## src/rtl/instruction_fetch_unit_if.sv

```systemverilog
// Instruction-memory read channel between the fetch unit and instruction memory.
//   imem_req    : read request valid (fetch unit -> memory)
//   imem_addr   : 64-bit read address (fetch unit -> memory)
//   imem_ready  : memory accepts the request this cycle (memory -> fetch unit)
//   imem_rvalid : read data valid, responses return in order (memory -> fetch unit)
//   imem_rdata  : 32-bit instruction word (memory -> fetch unit)
interface instruction_fetch_unit_if;
  logic        imem_req;
  logic [63:0] imem_addr;
  logic        imem_ready;
  logic        imem_rvalid;
  logic [31:0] imem_rdata;

  modport master (
    output imem_req,
    output imem_addr,
    input  imem_ready,
    input  imem_rvalid,
    input  imem_rdata
  );

  modport slave (
    input  imem_req,
    input  imem_addr,
    output imem_ready,
    output imem_rvalid,
    output imem_rdata
  );
endinterface

```

## src/rtl/instruction_fetch_unit.sv

```systemverilog
// Instruction fetch stage feeding the IF/ID pipeline register.
// Owns the 64-bit fetch PC, issues one-at-a-time 32-bit reads over a
// ready/valid channel and buffers returned words in a 2-entry queue whose
// head is presented downstream.
//   clk         : clock, all state updates on posedge
//   reset       : asynchronous active-low reset
//   stall       : IF/ID holding, queue head must not be consumed
//   redirect    : taken branch/jump, flush queue and refetch from redirect_pc
//   redirect_pc : new fetch address, bits [1:0] forced to zero
//   imem        : instruction-memory read channel (master side)
//   fetch_valid : PC_out/Instruction hold a real instruction
//   PC_out      : PC of the head instruction, 0 when not valid
//   Instruction : head instruction, NOP_INSTR when not valid
module instruction_fetch_unit #(
  parameter logic [63:0] RESET_PC  = 64'h0,
  parameter logic [31:0] NOP_INSTR = 32'h0000_0013
) (
  input  logic                            clk,
  input  logic                            reset,
  input  logic                            stall,
  input  logic                            redirect,
  input  logic [63:0]                     redirect_pc,
  instruction_fetch_unit_if.master        imem,
  output logic                            fetch_valid,
  output logic [63:0]                     PC_out,
  output logic [31:0]                     Instruction
);

  // Read-channel tracking: BUSY = one read in flight whose data will be
  // queued, DROP = one read in flight whose data belongs to a flushed path.
  typedef enum logic [1:0] {
    RD_IDLE,
    RD_BUSY,
    RD_DROP
  } rd_state_t;

  rd_state_t   rd_state;
  rd_state_t   rd_state_nxt;

  logic [63:0] fetch_pc;
  logic [63:0] req_pc;

  logic [63:0] q_pc    [2];
  logic [31:0] q_instr [2];
  logic        head;
  logic        tail;
  logic [1:0]  count;
  logic [1:0]  count_after;

  logic        outstanding;
  logic        drop;
  logic        rsp;
  logic        pop;
  logic        push;
  logic        handshake;

  logic        unused_redirect_lsb;
  assign unused_redirect_lsb = &{1'b0, redirect_pc[1:0]};

  assign outstanding = (rd_state != RD_IDLE);
  assign drop        = (rd_state == RD_DROP);
  // rvalid with nothing in flight is not a response at all
  assign rsp         = outstanding && imem.imem_rvalid;

  assign fetch_valid = (count != 2'd0);
  assign pop         = fetch_valid && !stall && !redirect;
  assign push        = rsp && !drop && !redirect;
  assign count_after = count + {1'b0, push} - {1'b0, pop};

  assign handshake   = imem.imem_req && imem.imem_ready;
  assign imem.imem_addr = fetch_pc;

  // Tail slot: with one entry it is the slot after head, when empty it is head.
  // A push never lands on a full queue because a request only issues when a
  // slot is guaranteed for its response.
  assign tail = head ^ count[0];

  // ---------------------------------------------------------------------------
  // Read-channel FSM
  // ---------------------------------------------------------------------------
  always_ff @(posedge clk or negedge reset) begin
    if (!reset) begin
      rd_state <= RD_IDLE;
    end else begin
      rd_state <= rd_state_nxt;
    end
  end

  always_comb begin
    rd_state_nxt  = rd_state;
    // The request may issue in the cycle the previous response returns, and
    // is gated on reset so nothing leaves the unit while reset is held.
    imem.imem_req = reset && !redirect &&
                    (!outstanding || imem.imem_rvalid) &&
                    (count_after <= 2'd1);

    if (redirect) begin
      if (rsp) begin
        rd_state_nxt = RD_IDLE;
      end else if (outstanding) begin
        rd_state_nxt = RD_DROP;
      end
    end else if (handshake) begin
      rd_state_nxt = RD_BUSY;
    end else if (rsp) begin
      rd_state_nxt = RD_IDLE;
    end
  end

  // ---------------------------------------------------------------------------
  // Fetch PC and in-flight PC
  // ---------------------------------------------------------------------------
  always_ff @(posedge clk or negedge reset) begin
    if (!reset) begin
      fetch_pc <= RESET_PC;
      req_pc   <= '0;
    end else if (redirect) begin
      fetch_pc <= {redirect_pc[63:2], 2'b00};
    end else if (handshake) begin
      req_pc   <= fetch_pc;
      fetch_pc <= fetch_pc + 64'd4;
    end
  end

  // ---------------------------------------------------------------------------
  // Instruction queue
  // ---------------------------------------------------------------------------
  always_ff @(posedge clk or negedge reset) begin
    if (!reset) begin
      count <= '0;
      head  <= 1'b0;
    end else if (redirect) begin
      count <= '0;
      head  <= 1'b0;
    end else begin
      count <= count_after;
      if (pop) begin
        head <= ~head;
      end
    end
  end

  always_ff @(posedge clk) begin
    if (push) begin
      q_pc[tail]    <= req_pc;
      q_instr[tail] <= imem.imem_rdata;
    end
  end

  always_comb begin
    PC_out      = '0;
    Instruction = NOP_INSTR;
    if (fetch_valid) begin
      PC_out      = q_pc[head];
      Instruction = q_instr[head];
    end
  end

  // ---------------------------------------------------------------------------
  // Invariants
  // ---------------------------------------------------------------------------
  a_no_overflow: assert property (@(posedge clk) disable iff (!reset)
    push |-> (count != 2'd2 || pop));

  a_addr_stable: assert property (@(posedge clk) disable iff (!reset)
    (imem.imem_req && !imem.imem_ready) |=> $stable(imem.imem_addr));

endmodule

```

## src/flat_wrapper.sv

```systemverilog
// flat-port wrapper written by rule: the top's interface ports become plain ports
module instruction_fetch_unit_flat 
#(
  parameter logic [63:0] RESET_PC  = 64'h0,
  parameter logic [31:0] NOP_INSTR = 32'h0000_0013
)
  (clk, reset, stall, redirect, redirect_pc, fetch_valid, PC_out, Instruction, imem_imem_req, imem_imem_addr, imem_imem_ready, imem_imem_rvalid, imem_imem_rdata);
  instruction_fetch_unit_if imem_i ();
  input  logic clk;
  input  logic reset;
  input  logic stall;
  input  logic redirect;
  input  logic [63:0] redirect_pc;
  output logic fetch_valid;
  output logic [63:0] PC_out;
  output logic [31:0] Instruction;
  output wire logic [$bits(imem_i.imem_req)-1:0] imem_imem_req;
  output wire logic [$bits(imem_i.imem_addr)-1:0] imem_imem_addr;
  input wire logic [$bits(imem_i.imem_ready)-1:0] imem_imem_ready;
  input wire logic [$bits(imem_i.imem_rvalid)-1:0] imem_imem_rvalid;
  input wire logic [$bits(imem_i.imem_rdata)-1:0] imem_imem_rdata;
  assign imem_imem_req = imem_i.imem_req;
  assign imem_imem_addr = imem_i.imem_addr;
  assign imem_i.imem_ready = imem_imem_ready;
  assign imem_i.imem_rvalid = imem_imem_rvalid;
  assign imem_i.imem_rdata = imem_imem_rdata;
  instruction_fetch_unit #(.RESET_PC(RESET_PC), .NOP_INSTR(NOP_INSTR)) u_core (.clk(clk), .reset(reset), .stall(stall), .redirect(redirect), .redirect_pc(redirect_pc), .imem(imem_i), .fetch_valid(fetch_valid), .PC_out(PC_out), .Instruction(Instruction));
endmodule
```

## config.mk

```make
export PLATFORM = ihp-sg13g2
export DESIGN_NAME = instruction_fetch_unit_flat
export DESIGN_NICKNAME = d
export VERILOG_FILES = /design/src/rtl/instruction_fetch_unit_if.sv /design/src/rtl/instruction_fetch_unit.sv /design/src/flat_wrapper.sv
export SDC_FILE = /design/constraint.sdc
export NUM_CORES = 1
export LEC_CHECK = 0
export ABC_AREA = 1
export ABC_CLOCK_PERIOD_IN_PS = 2400
export BUFFER_PORTS_ARGS = -buffer_cell sg13g2_buf_2
export CAP_MARGIN = 30
export CORE_MARGIN = 25
export CORE_UTILIZATION = 40
export DETAILED_ROUTE_END_ITERATION = 8
export GPL_ROUTABILITY_DRIVEN = 1
export PLACE_DENSITY_LB_ADDON = 0.3
export SETUP_SLACK_MARGIN = 0.5
export SLEW_MARGIN = 20
export SYNTH_ARGS = -nofsm -noshare
export SYNTH_HDL_FRONTEND = slang
export SYNTH_SLANG_ARGS = --single-unit
```

## constraint.sdc

```tcl
create_clock -name clk -period 2.4 [get_ports clk]
set_input_delay 0.48 -clock clk [delete_from_list [all_inputs] [get_ports clk]]
set_output_delay 0.48 -clock clk [all_outputs]
set_load 0.05 [all_outputs]
```

Yosys cells after proc, flatten, opt, wreduce, memory -nomap -nowiden
Memory sizes are Yosys's and may differ from the RTL's. Cells that the tools add are included.

RAM bits: 192. Output and inout bits: 162. Word-level logic and storage cells: 51. Register bits after elaboration: 133. Memories kept: 2.

Memories: u_core.q_pc (depth 2, bits a word 64, read ports 1, clocked after memory_dff 0, wr ports 1, RTL line instruction_fetch_unit.sv:43) `logic [63:0] q_pc [2];`; u_core.q_instr (depth 2, bits a word 32, read ports 1, clocked after memory_dff 0, wr ports 1, RTL line instruction_fetch_unit.sv:44) `logic [31:0] q_instr [2];`.

Muxes and demuxes: 14. $lt $le $gt $ge: 1. Add/subtract/negate cells: 3. Bitwise gates (word level): 3. Equality and inequality tests: 2. Reduce and logical (&&, ||, !) cells: 21.

Operators by type and width (count): 64-bit two-way mux (3); 64-bit by 3-bit adder with 64-bit output (second input constant) (1); 32-bit two-way mux (1); 2-bit two-way mux (6); 1-bit logical AND (9); 2-bit nonzero test (4); 1-bit logical NOT (4); 1-bit two-way mux (4); 2-bit AND reduction (2); 3-bit by 1-bit != test with 1-bit output (second input constant) (1); 3-bit nonzero test (1); 2-bit by 1-bit adder with 2-bit output (1); 2-bit == test (second input constant) (1); 2-bit by 1-bit less-or-equal comparator with 1-bit output (second input constant) (1); 1-bit NOT (2); 2-bit by 1-bit subtractor with 2-bit output (1); 1-bit logical OR (1); 1-bit XOR (1).

Depth between registers and ports, before layout
Gate-level depths: netlist of the first run.

Word-level depth: 11. Gate-level depth with buffers: 17.

Least setup slack after synthesis of the first run
OpenSTA, ideal clock, no wires.

Path kind: in2reg. From: in redirect. To: reg u_core.fetch_pc[52], in the netlist u_core.imem.imem_addr[52]. Path slack: 0.043 ns. Stages: 15. Arrival time: 2.231 ns. Data required time: 2.274 ns. Library setup time: 0.126 ns. Cells stage by stage: buf_1 nor3_1 xnor2_1 nand2_1 xor2_1 and3_1 nand2_1 buf_1 inv_1 nor2_1 buf_2 buf_1 buf_1 a22oi_1 o21ai_1.

Cells in the longest elaborated chain, start to end: 8. Elaborated cells between the ends (all ways): 12. Classes of those cells: 2 x add/sub; 1 x order compare; 1 x mux; 8 x reduce/logical.

Ends and longest elaborated chain: from (decl) (RTL line flat_wrapper.sv:12) `input logic redirect;`; 1-bit logical NOT (*) (RTL line instruction_fetch_unit.sv:66, instruction_fetch_unit.sv:67, instruction_fetch_unit.sv:93); 1-bit logical AND (RTL line instruction_fetch_unit.sv:67) `assign push = rsp && !drop && !redirect;`; 2-bit by 1-bit adder with 2-bit output (RTL line instruction_fetch_unit.sv:68) `assign count_after = count + {1'b0, push} - {1'b0, pop};`; 2-bit by 1-bit subtractor with 2-bit output (RTL line instruction_fetch_unit.sv:68); 2-bit by 1-bit less-or-equal comparator with 1-bit output (RTL line instruction_fetch_unit.sv:95) `(count_after <= 2'd1);`; 1-bit logical AND (*) (RTL line instruction_fetch_unit.sv:94) `(!outstanding || imem.imem_rvalid) &&`; net imem_imem_req (RTL line flat_wrapper.sv:17) `output wire logic [$bits(imem_i.imem_req)-1:0] imem_imem_req;`; 1-bit logical AND (*) (RTL line instruction_fetch_unit.sv:70) `assign handshake = imem.imem_req && imem.imem_ready;`; 2-bit nonzero test (no line) (*); to (signal assigned) (RTL line instruction_fetch_unit.sv:118) `fetch_pc <= {redirect_pc[63:2], 2'b00};`; to (signal assigned) (RTL line instruction_fetch_unit.sv:121) `fetch_pc <= fetch_pc + 64'd4;`; to (decl) (RTL line instruction_fetch_unit.sv:40) `logic [63:0] fetch_pc;`.

The timed path passes the listed nets; every way through them passes the cells marked *. A chain may end at the register's enable or synchronous reset.

Final worst setup path of the first run
From: reg u_core.fetch_pc[2], in the netlist u_core.imem.imem_addr[2]. To: reg u_core.fetch_pc[5], in the netlist u_core.imem.imem_addr[5].

Cells in the longest elaborated chain, start to end: 3.

Ends and longest elaborated chain: 64-bit by 3-bit adder with 64-bit output (RTL line instruction_fetch_unit.sv:121); 64-bit two-way mux (RTL line instruction_fetch_unit.sv:119) `end else if (handshake) begin`; 64-bit two-way mux (RTL line instruction_fetch_unit.sv:117) `end else if (redirect) begin`.

Every way passes these cells. The select of a mux whose other input is x is not followed.

==> metrics, run 1 <==
GRT Util Overall 0.0855; commonest non-fill, non-tap cell in the layout o21ai_1; Core Region roughly 67000 µm²; placed cell area roughly 32000 µm²; Post-Place Cells ~2300; Final period util 1.17; latest clock arrival within the worst-skew pair 0.30 ns; via/cell ratio around 5.6; P_leak 2150 nW; worst hold slack ~0.29 ns; drt initial violations between 800 and 900; pin count of the biggest net entering global routing 9; switching power roughly 4.3 mW; root buffer cell buf_8; number of global-route vias before repair roughly 14000; Storage cell area ~16000 µm²; Routed Antenna Nets 0; row cnt 68; footprint of the multi-input gates ~9600 µm²; ANT cells 0; Top delay family on crit path buffers and inverters; endpoint class of the critical path flip-flop; Initial Util 0.406; Worst Slack Setup Final -0.398 ns; Cells after Synth about 1800; HP Class flip-flop to flip-flop; Pwr Total roughly 18 mW; n_taps 0; clock power share 0.236; Design Area, Final 36100 µm²; worst-case clock buffer depth 3; most frequent cells in the layout o21ai_1, dfrbpq_1, buf_2, nand2_1, inv_1; sequential-to-total area share from yosys stat 0.573; Layout Skew around 0.0078 ns; residual DRC count 0; slowest library cell on the worst path dfrbpq_2; CTS tree done; data required time of the critical path 2.56 ns; area grow syn2layout 33.3%; Worst Path Buf+Inv 30; Worst Setup Start Kind flip-flop; R2R Setup Slk -0.40 ns; Worst-Margin Slew around 0.30 ns; CP max FO 2; switch share 0.239; synthesized area 27100 µm²; # fillers between 3000 and 4000; crit path kind flip-flop to flip-flop; P_int around 14 mW; most used cell, CP buf_1; CTS H-tree lvls 3; CTS Hold Bufs 0; crit path DAT between 2 and 3 ns; Final Non-Filler Cells around 2500; initial antenna violation count 0; fin nets approximately 2600; wirelength, routed between 60000 and 70000 µm; status finished, violations left; flops & latches, synth around 320; max incr delay on CP approximately 0.2 ns; max frequency ~0.36 GHz; RSZ-0062 raised after global routing yes; GRT overflow 0; total die area 96300 µm²; Setup TNS -2.10 ns; clock sink count 317; Peak VDD IR approximately 38000 µV; Comb pwr share 0.179; DR WL/cell between 20 and 30 µm; min Tclk post-route ~2.8 ns; max-fanout violation count 0; power per cell area roughly 490 nW/µm²; final number of hold-violating endpoints 0; relative max-transition margin 0.881; DR pass1 iterations 5; maxcap violations 0; final setup fails 11; buffers added on ports 257; Chip Height slightly above 300 µm; mean area per synthesized cell about 15 µm²; I/O pin total about 260; first-pass GRT wire length around 98000 µm; share of layout cells above drive strength 1 0.209; max-slew violation count 0; GPL Wtd Cong roughly 0.56; CTS clock-pin slew for the worst setup and hold paths 0.03 ns; CTS Buf Count slightly below 50; Distinct cells, synth 27; detailed placement HPWL 49900 µm; failing checks setup timing; Vias about 14000; Die X about 310 µm; Flop pwr share 0.584; YS warnings 1
Yosys cell counts:
cell type | count | share of area
nand3_1 | 37 | 0.012
buf_1 | 112 | 0.030
nor4_1 | 4 | 0.0016
xor2_1 | 3 | 0.0016
nor2b_1 | 2 | 0.00067
nand2b_1 | 8 | 0.0027
a21o_1 | 1 | 0.00047
inv_1 | 266 | 0.053
nor3_2 | 7 | 0.0042
o21ai_1 | 381 | 0.13
nor2_1 | 49 | 0.013
and3_1 | 1 | 0.00047
nor2b_2 | 1 | 0.00047
nor2_2 | 4 | 0.0016
tiehi | 1 | 0.00027
buf_2 | 2 | 0.00067
xnor2_1 | 32 | 0.017
nand2_1 | 313 | 0.084
nand2_2 | 2 | 0.00080
buf_4 | 2 | 0.0011
dfrbpq_1 | 317 | 0.57
a22oi_1 | 54 | 0.022
tielo | 1 | 0.00027
nand3b_1 | 2 | 0.00094
nor3_1 | 20 | 0.0067
a21oi_1 | 122 | 0.041
nand4_1 | 7 | 0.0028
power by group through the flow:
stage	combinational [mW]	clock (mW)	sequential [mW]
after floorplan	1.87	0	10.5
after global placement	2.88	0	10.4
after detailed placement	2.96	0	10.5
after CTS	3.04	4.27	10.4
after global routing	3.59	4.47	10.6
final	3.20	4.21	10.4
registers in the layout, summed over array words and instances, names as in the netlist:
register	flops
u_core.q_instr	64
u_core.rd_state	2
u_core.q_pc	124
u_core.req_pc	62
u_core.head	1
u_core.count	2
u_core.imem.imem_addr	62
metal layers:
| metal | routed length, µm | track usage |
|---|---|---|
| Metal2 | 33800 | 0.204 |
| Metal3 | 29100 | 0.139 |
| Metal4 | 2760 | 0.00563 |
| Metal5 | 62 | 0 |
path summary, 6_finish.rpt:
kind / from / to / depth (start not counted)
setup reg to reg: u_core.imem.imem_addr[2] / u_core.imem.imem_addr[5] / 33
hold / removal: u_core.req_pc[26] / u_core.req_pc[26] / 2
setup / recovery: u_core.imem.imem_addr[2] / u_core.imem.imem_addr[5] / 33
min in group asynchronous: reset / u_core.imem.imem_addr[15] / 1
max in group asynchronous: reset / u_core.req_pc[55] / 4
hold reg to reg: u_core.req_pc[26] / u_core.req_pc[26] / 2
through the flow:
step            util  worst slack (ns)
2_1_floorplan      -             0.291
3_3_place_gp   0.475            -0.125
3_5_place_dp   0.475            -0.246
4_1_cts        0.525            0.0380
5_1_grt        0.541            -0.541
6_report       0.541            -0.398
kinds of logic (layout without fill, tap and decap cells):
logic type	count (synthesis)	in the layout	share of synthesized area
AO/OA/AOI/OAI	558	558	0.190
AND/OR/NAND/NOR	457	457	0.132
buffers and inverters	382	943	0.0851
flip-flops	317	317	0.573
XOR/XNOR	35	35	0.0187
other	2	192	0.000535
worst register-to-register path: cells and delay by family (launching register included):
kind	cells	stage delay, ns
buffers and inverters	30	2.09
DFF	1	0.20
xor gates and xnor gates	1	0.10
and+or+nand+nor	1	0.15
AOI/OAI and AO/OA	1	0.13
final cells by class:
class / instances / area share
Sequential cell: 317 / 0.430
Multi-Input combinational cell: 1050 / 0.265
Timing Repair Buffer: 627 / 0.169
Clock buffer: 50 / 0.0568
Inverter: 266 / 0.0409
Tie cell: 192 / 0.0386
repair_timing:
action / in CTS / in global routing
resized for setup: 62 / 171
pin swaps: 33 / 28
setup buffers: 133 / 22
endpoints found under the setup margin: 145 / 135
cloned: 0 / 0
No activity file was read; power rests on OpenSTA's default activity.
==> inputs of run 2 (changes only) <==
--- a/config.mk
+++ b/config.mk
@@ -7,8 +7,7 @@
 export LEC_CHECK = 0
 export ABC_AREA = 1
 export ABC_CLOCK_PERIOD_IN_PS = 2400
-export BUFFER_PORTS_ARGS = -buffer_cell sg13g2_buf_2
-export CAP_MARGIN = 30
+export BUFFER_PORTS_ARGS = -buffer_cell sg13g2_buf_1
 export CORE_MARGIN = 25
 export CORE_UTILIZATION = 40
 export DETAILED_ROUTE_END_ITERATION = 8
==> run 2 against run 1 <==
Compared with the run above:
- the flow still finishes with violations (setup timing)
- utilization is 0.78 points lower
- register-to-register slack better by 0.29 ns
- fmax is 12% higher
- wire length is 0.27% lower
- via count is 1.0% higher
- sequential cell count stayed put
- worst hold slack worse by 0.0015 ns
- largest power group unchanged
- highest routed layer is now Metal4
- sequential power hardly changed
- count of clock-buffer cells in the layout stayed put
- first-iteration DRC count is 16% lower
- final cell count is 1.4% higher
- cell area is 1.4% lower
==> metrics, run 2 (synthesis results as in run 1) <==
worst-case clock buffer depth 3; residual DRC count 0; clock sink count ~320; Flop pwr share 0.587; max frequency between 0.3 and 0.4 GHz; DR WL/cell 25.9 µm; Vias between 10000 and 15000; Worst Slack Setup Final -0.105 ns; max reg flops 124; maxcap violations 0; Chip Height just over 300 µm; Worst-Margin Slew slightly below 0.5 ns; P_leak approximately 2200 nW; crit path DAT roughly 2.7 ns; detailed placement HPWL 49400 µm; R2R Setup Slk -0.11 ns; Storage cell area ~16000 µm²; cell count of the worst reg-to-reg path 30; most used cell, CP buf_1; GPL Wtd Cong 0.554; Setup TNS -0.434 ns; clock power share 0.239; drt initial violations around 730; ANT cells 0; CTS clock-pin slew for the worst setup and hold paths approximately 0.030 ns; reg2reg end u_core.imem.imem_addr[8]; area grow syn2layout 31.3%; first-pass GRT wire length roughly 99000 µm; switch share 0.240; DR pass1 iterations 5; Layout Skew 0.0124 ns; via/cell ratio about 5.6; P_int around 13 mW; max incr delay on CP ~0.19 ns; share of layout cells above drive strength 1 0.116; CTS H-tree lvls 3; wirelength, routed between 60000 and 70000 µm; final number of hold-violating endpoints 0; most frequent cells in the layout buf_1, o21ai_1, dfrbpq_1, nand2_1, inv_1; DR WL Metal4 2630 µm; Final Non-Filler Cells between 2000 and 3000; Initial Util 0.406; R2R Path Start u_core.imem.imem_addr[4]; Peak VDD IR between 8000 and 9000 µV; number of global-route vias before repair around 14000; final setup fails 16; CP max FO 2; HP Class flip-flop to flip-flop; pin count of the biggest net entering global routing 9; GRT Util Overall 0.0862; root buffer cell buf_8; Pwr Total between 15 and 20 mW; fin nets 2639; failing checks setup timing; endpoint class of the critical path flip-flop; Core Util, Final 0.533; CP endpoint u_core.imem.imem_addr[8]; Biggest register u_core.q_pc; CTS tree done; crit path kind flip-flop to flip-flop; # fillers between 3000 and 4000; I/O pin total ~260; biggest regs u_core.q_pc (124), u_core.q_instr (64); n_taps 0; RSZ-0062 raised after global routing yes; min Tclk post-route approximately 2.5 ns; power per cell area between 400 and 500 nW/µm²; CTS Buf Count 49; worst slack at placement -0.263 ns; initial antenna violation count 0; data required time of the critical path 2.58 ns; GRT overflow 0; latest clock arrival within the worst-skew pair 0.31 ns; Final period util 1.04; Core Region 66700 µm²; max-fanout violation count 0; wl on Metal2 between 30000 and 40000 µm; commonest non-fill, non-tap cell in the layout buf_1; Levels on crit path 30; buffers added on ports ~260; Post-Place Cells around 2300; status finished, violations left; Die X slightly above 300 µm; WL Metal3 29600 µm; Top delay family on crit path buffers and inverters; switching power 4.25 mW; footprint of the multi-input gates about 9500 µm²; total die area around 96000 µm²; max-slew violation count 0; slowest library cell on the worst path dfrbpq_2; crit path launch u_core.imem.imem_addr[4]; Worst Setup Start Kind flip-flop; Worst Path Buf+Inv 25; Comb pwr share 0.174; row cnt approximately 70; Routed Antenna Nets 0; top sig layer Metal4; relative max-transition margin 0.807
run 2: layout make-up:
type,instances,share of cell area
inverter,266,0.0416
clock buffer,50,0.0576
multi-input combinational,1050,0.267
tie,192,0.0391
sequential,317,0.437
timing repair buffer,661,0.158
run 2: per-layer routing:
layer | global-route usage | up-vias
Metal1 | - | 7321
Metal2 | 0.206 | 6423
Metal3 | 0.142 | 374
Metal4 | 0.00358 | 0
Metal5 | 0 | -
run 2: what timing repair did:
item                                    CTS  global route
pin swaps                                35            41
cloned                                    0             0
endpoints found under the setup margin  172           188
gates resized for setup                 123           113
setup buffers                           168            22
hold buffers                              0             0
run 2: power by group through the flow:
stage | registers [mW] | logic (mW) | clock network (mW)
floorplan | 10.5 | 1.87 | 0
global placement | 10.4 | 2.81 | 0
detailed placement | 10.5 | 2.89 | 0
CTS | 10.4 | 2.99 | 4.28
global route | 10.6 | 3.46 | 4.47
finish | 10.4 | 3.08 | 4.24
run 2: worst min path at each step:
stage,startpoint,endpoint,cells after the start
3_3_place_gp,u_core.q_instr[1][21],u_core.q_instr[1][21],2
3_5_place_dp,u_core.q_instr[1][15],u_core.q_instr[1][15],2
2_1_floorplan,u_core.q_instr[1][10],u_core.q_instr[1][10],2
6_report,u_core.q_pc[1][57],u_core.q_pc[1][57],2
5_1_grt,u_core.q_instr[1][19],u_core.q_instr[1][19],2
4_1_cts,u_core.q_instr[1][24],u_core.q_instr[1][24],2
run 2: stage by stage:
stage	hold WS (ns)	instance area [µm²]
after floorplan	0.268	28700
after global placement	0.278	31300
after detailed placement	0.281	31300
after CTS	0.289	35000
after global routing	0.299	35600
final	0.285	35600
run 2: worst min-delay path, cell delays in order, from the launching register on:
cell and delay [ns]:
dfrbpq_1 0.17, nand2_1 0.04, o21ai_1 0.04
==> inputs of run 3 (changes only) <==
--- a/config.mk
+++ b/config.mk
@@ -7,12 +7,11 @@
 export LEC_CHECK = 0
 export ABC_AREA = 1
 export ABC_CLOCK_PERIOD_IN_PS = 2400
-export BUFFER_PORTS_ARGS = -buffer_cell sg13g2_buf_1
-export CORE_MARGIN = 25
 export CORE_UTILIZATION = 40
 export DETAILED_ROUTE_END_ITERATION = 8
+export DONT_BUFFER_PORTS = 1
 export GPL_ROUTABILITY_DRIVEN = 1
-export PLACE_DENSITY_LB_ADDON = 0.3
+export PLACE_DENSITY = 0.54
 export SETUP_SLACK_MARGIN = 0.5
 export SLEW_MARGIN = 20
 export SYNTH_ARGS = -nofsm -noshare
==> run 3 against run 2 <==
Compared with the run above:
- largest power group unchanged
- the flow still finishes with violations (setup timing)
- worst hold slack worse by 0.032 ns
- combinational power fell by 9.1%
- cell area shrank 3.9%
==> metrics, run 3 (synthesis results as in run 1) <==
status finished, violations left; failing checks setup timing; hold path depth 1; CTS Buf Count just under 50; crit path launch u_core.imem.imem_addr[3]; max-slew violation count 0; Routed Antenna Nets 0; Flop pwr share 0.599; GPL Wtd Cong between 0.5 and 0.6; detailed placement HPWL between 40000 and 50000 µm; DR WL/cell approximately 26 µm; Core Region 66700 µm²; wirelength, routed slightly above 60000 µm; I/O pin total between 200 and 300; CTS H-tree lvls 3; total die area between 80000 and 90000 µm²; switch share 0.235; power per cell area around 510 nW/µm²; Chip Height just under 300 µm; GRT Util Overall 0.0889; CTS tree done; Worst-Margin Slew 0.488 ns; Final period util 1.08; Initial Util 0.406; CTS Hold Bufs 0; final number of hold-violating endpoints 0; area grow syn2layout 26.2%; drt initial violations between 600 and 700; via/cell ratio approximately 5.6; Comb pwr share 0.160; Biggest register u_core.q_pc; share of layout cells above drive strength 1 0.131; cell count of the worst reg-to-reg path 31; pin count of the biggest net entering global routing approximately 130; first-pass GRT wire length 92800 µm; switching power a little over 4 mW; clock sink count about 320; row cnt a little under 70; RSZ-0062 raised after global routing yes; # fillers 3836; endpoint class of the critical path flip-flop; GRT overflow 0; root buffer cell buf_8; most frequent cells in the layout o21ai_1, dfrbpq_1, nand2_1, buf_1, inv_1; fin nets 2439; relative max-transition margin 0.805; Worst Slack Setup Final -0.189 ns; R2R Path Start u_core.imem.imem_addr[3]; Design Area, Final roughly 34000 µm²; min Tclk post-route 2.59 ns; DR pass1 iterations 5; Layout Skew 0.00741 ns; Vias about 13000; worst-case clock buffer depth 3; crit path kind flip-flop to flip-flop; residual DRC count 0; biggest regs u_core.q_pc (124), u_core.q_instr (64); hold_sp redirect; number of global-route vias before repair ~14000; max reg flops between 100 and 150; CTS clock-pin slew for the worst setup and hold paths approximately 0.03 ns; ANT cells 0; final setup fails 5; max-fanout violation count 0; max incr delay on CP ~0.2 ns; most used cell, CP buf_1; P_leak 2230 nW; crit path DAT between 2 and 3 ns; maxcap violations 0; slowest library cell on the worst path dfrbpq_2; n_taps 0; initial antenna violation count 0; latest clock arrival within the worst-skew pair around 0.32 ns; clock power share 0.242; buffers added on ports 0; Worst Setup Start Kind flip-flop; Peak VDD IR 11100 µV; placed cell area ~30000 µm²; CP max FO 2; Die X 295 µm; max frequency between 0.3 and 0.4 GHz; P_int 13.4 mW; data required time of the critical path roughly 2.6 ns; worst slack at placement -0.0206 ns; commonest non-fill, non-tap cell in the layout o21ai_1; HP Class input port to flip-flop
## run 3: changes by cell type in the layout (fill, tap and decap cells not counted), sizes merged
cell,previous run,this run
buf,711,511
## run 3: path summary, 6_finish.rpt
kind                                             end  slack [ns]
max                         u_core.imem.imem_addr[6]       -0.19
min                                  u_core.count[1]        0.25
max reg2reg                 u_core.imem.imem_addr[6]       -0.19
min reg2reg                        u_core.q_pc[1][3]        0.29
max in group asynchronous          u_core.req_pc[62]        2.03
min in group asynchronous  u_core.imem.imem_addr[18]        0.27
## run 3: power by group through the flow
stage | logic [mW] | registers (mW) | clock network [mW]
2_1_floorplan | 1.87 | 10.5 | 0
3_3_place_gp | 2.59 | 10.5 | 0
3_5_place_dp | 2.64 | 10.6 | 0
4_1_cts | 2.74 | 10.5 | 4.31
5_1_grt | 3.19 | 10.7 | 4.51
6_report | 2.80 | 10.5 | 4.25
## run 3: area by class of cell
type | count | area (µm²) | area share
Timing Repair Buffer | 461 | 4230 | 0.124
Multi-Input combinational cell | 1050 | 9510 | 0.278
Clock buffer | 50 | 2050 | 0.0599
Sequential cell | 317 | 15500 | 0.454
Tie cell | 192 | 1390 | 0.0407
Inverter | 266 | 1480 | 0.0433
## run 3: per-layer routing
metal	up-vias	wire [µm]	track usage
Metal4	6	1610	0.00355
Metal1	6945	-	-
Metal2	5967	29700	0.201
Metal5	-	36	0
Metal3	204	29000	0.155
## run 3: critical path, delay by kind of cell, from the launching register on
kind	cells	cell delay [ns]
AO/OA/AOI/OAI	1	0.11
XOR/XNOR	1	0.06
AND/OR/NAND/NOR	2	0.17
flip-flops	1	0.20
buffers and inverters	27	1.92
## run 3: what timing repair did
| item | in CTS | in global routing |
|---|---|---|
| pin swaps | 21 | 43 |
| gates resized for setup | 98 | 105 |
| setup buffers | 126 | 28 |
| endpoints found under the setup margin | 127 | 168 |
## run 3: through the flow
| step | setup TNS [ns] | power, mW | hold slack, ns | instances | utilization |
|---|---|---|---|---|---|
| 2_1_floorplan | 0 | 12.3 | 0.268 | 1941 | - |
| 3_3_place_gp | -0.0157 | 13.1 | 0.277 | 2132 | 0.452 |
| 3_5_place_dp | -0.0602 | 13.2 | 0.281 | 2132 | 0.452 |
| 4_1_cts | 0 | 17.6 | 0.240 | 2308 | 0.503 |
| 5_1_grt | -2.33 | 18.4 | 0.247 | 2336 | 0.513 |
| 6_report | -0.510 | 17.6 | 0.253 | 2336 | 0.513 |
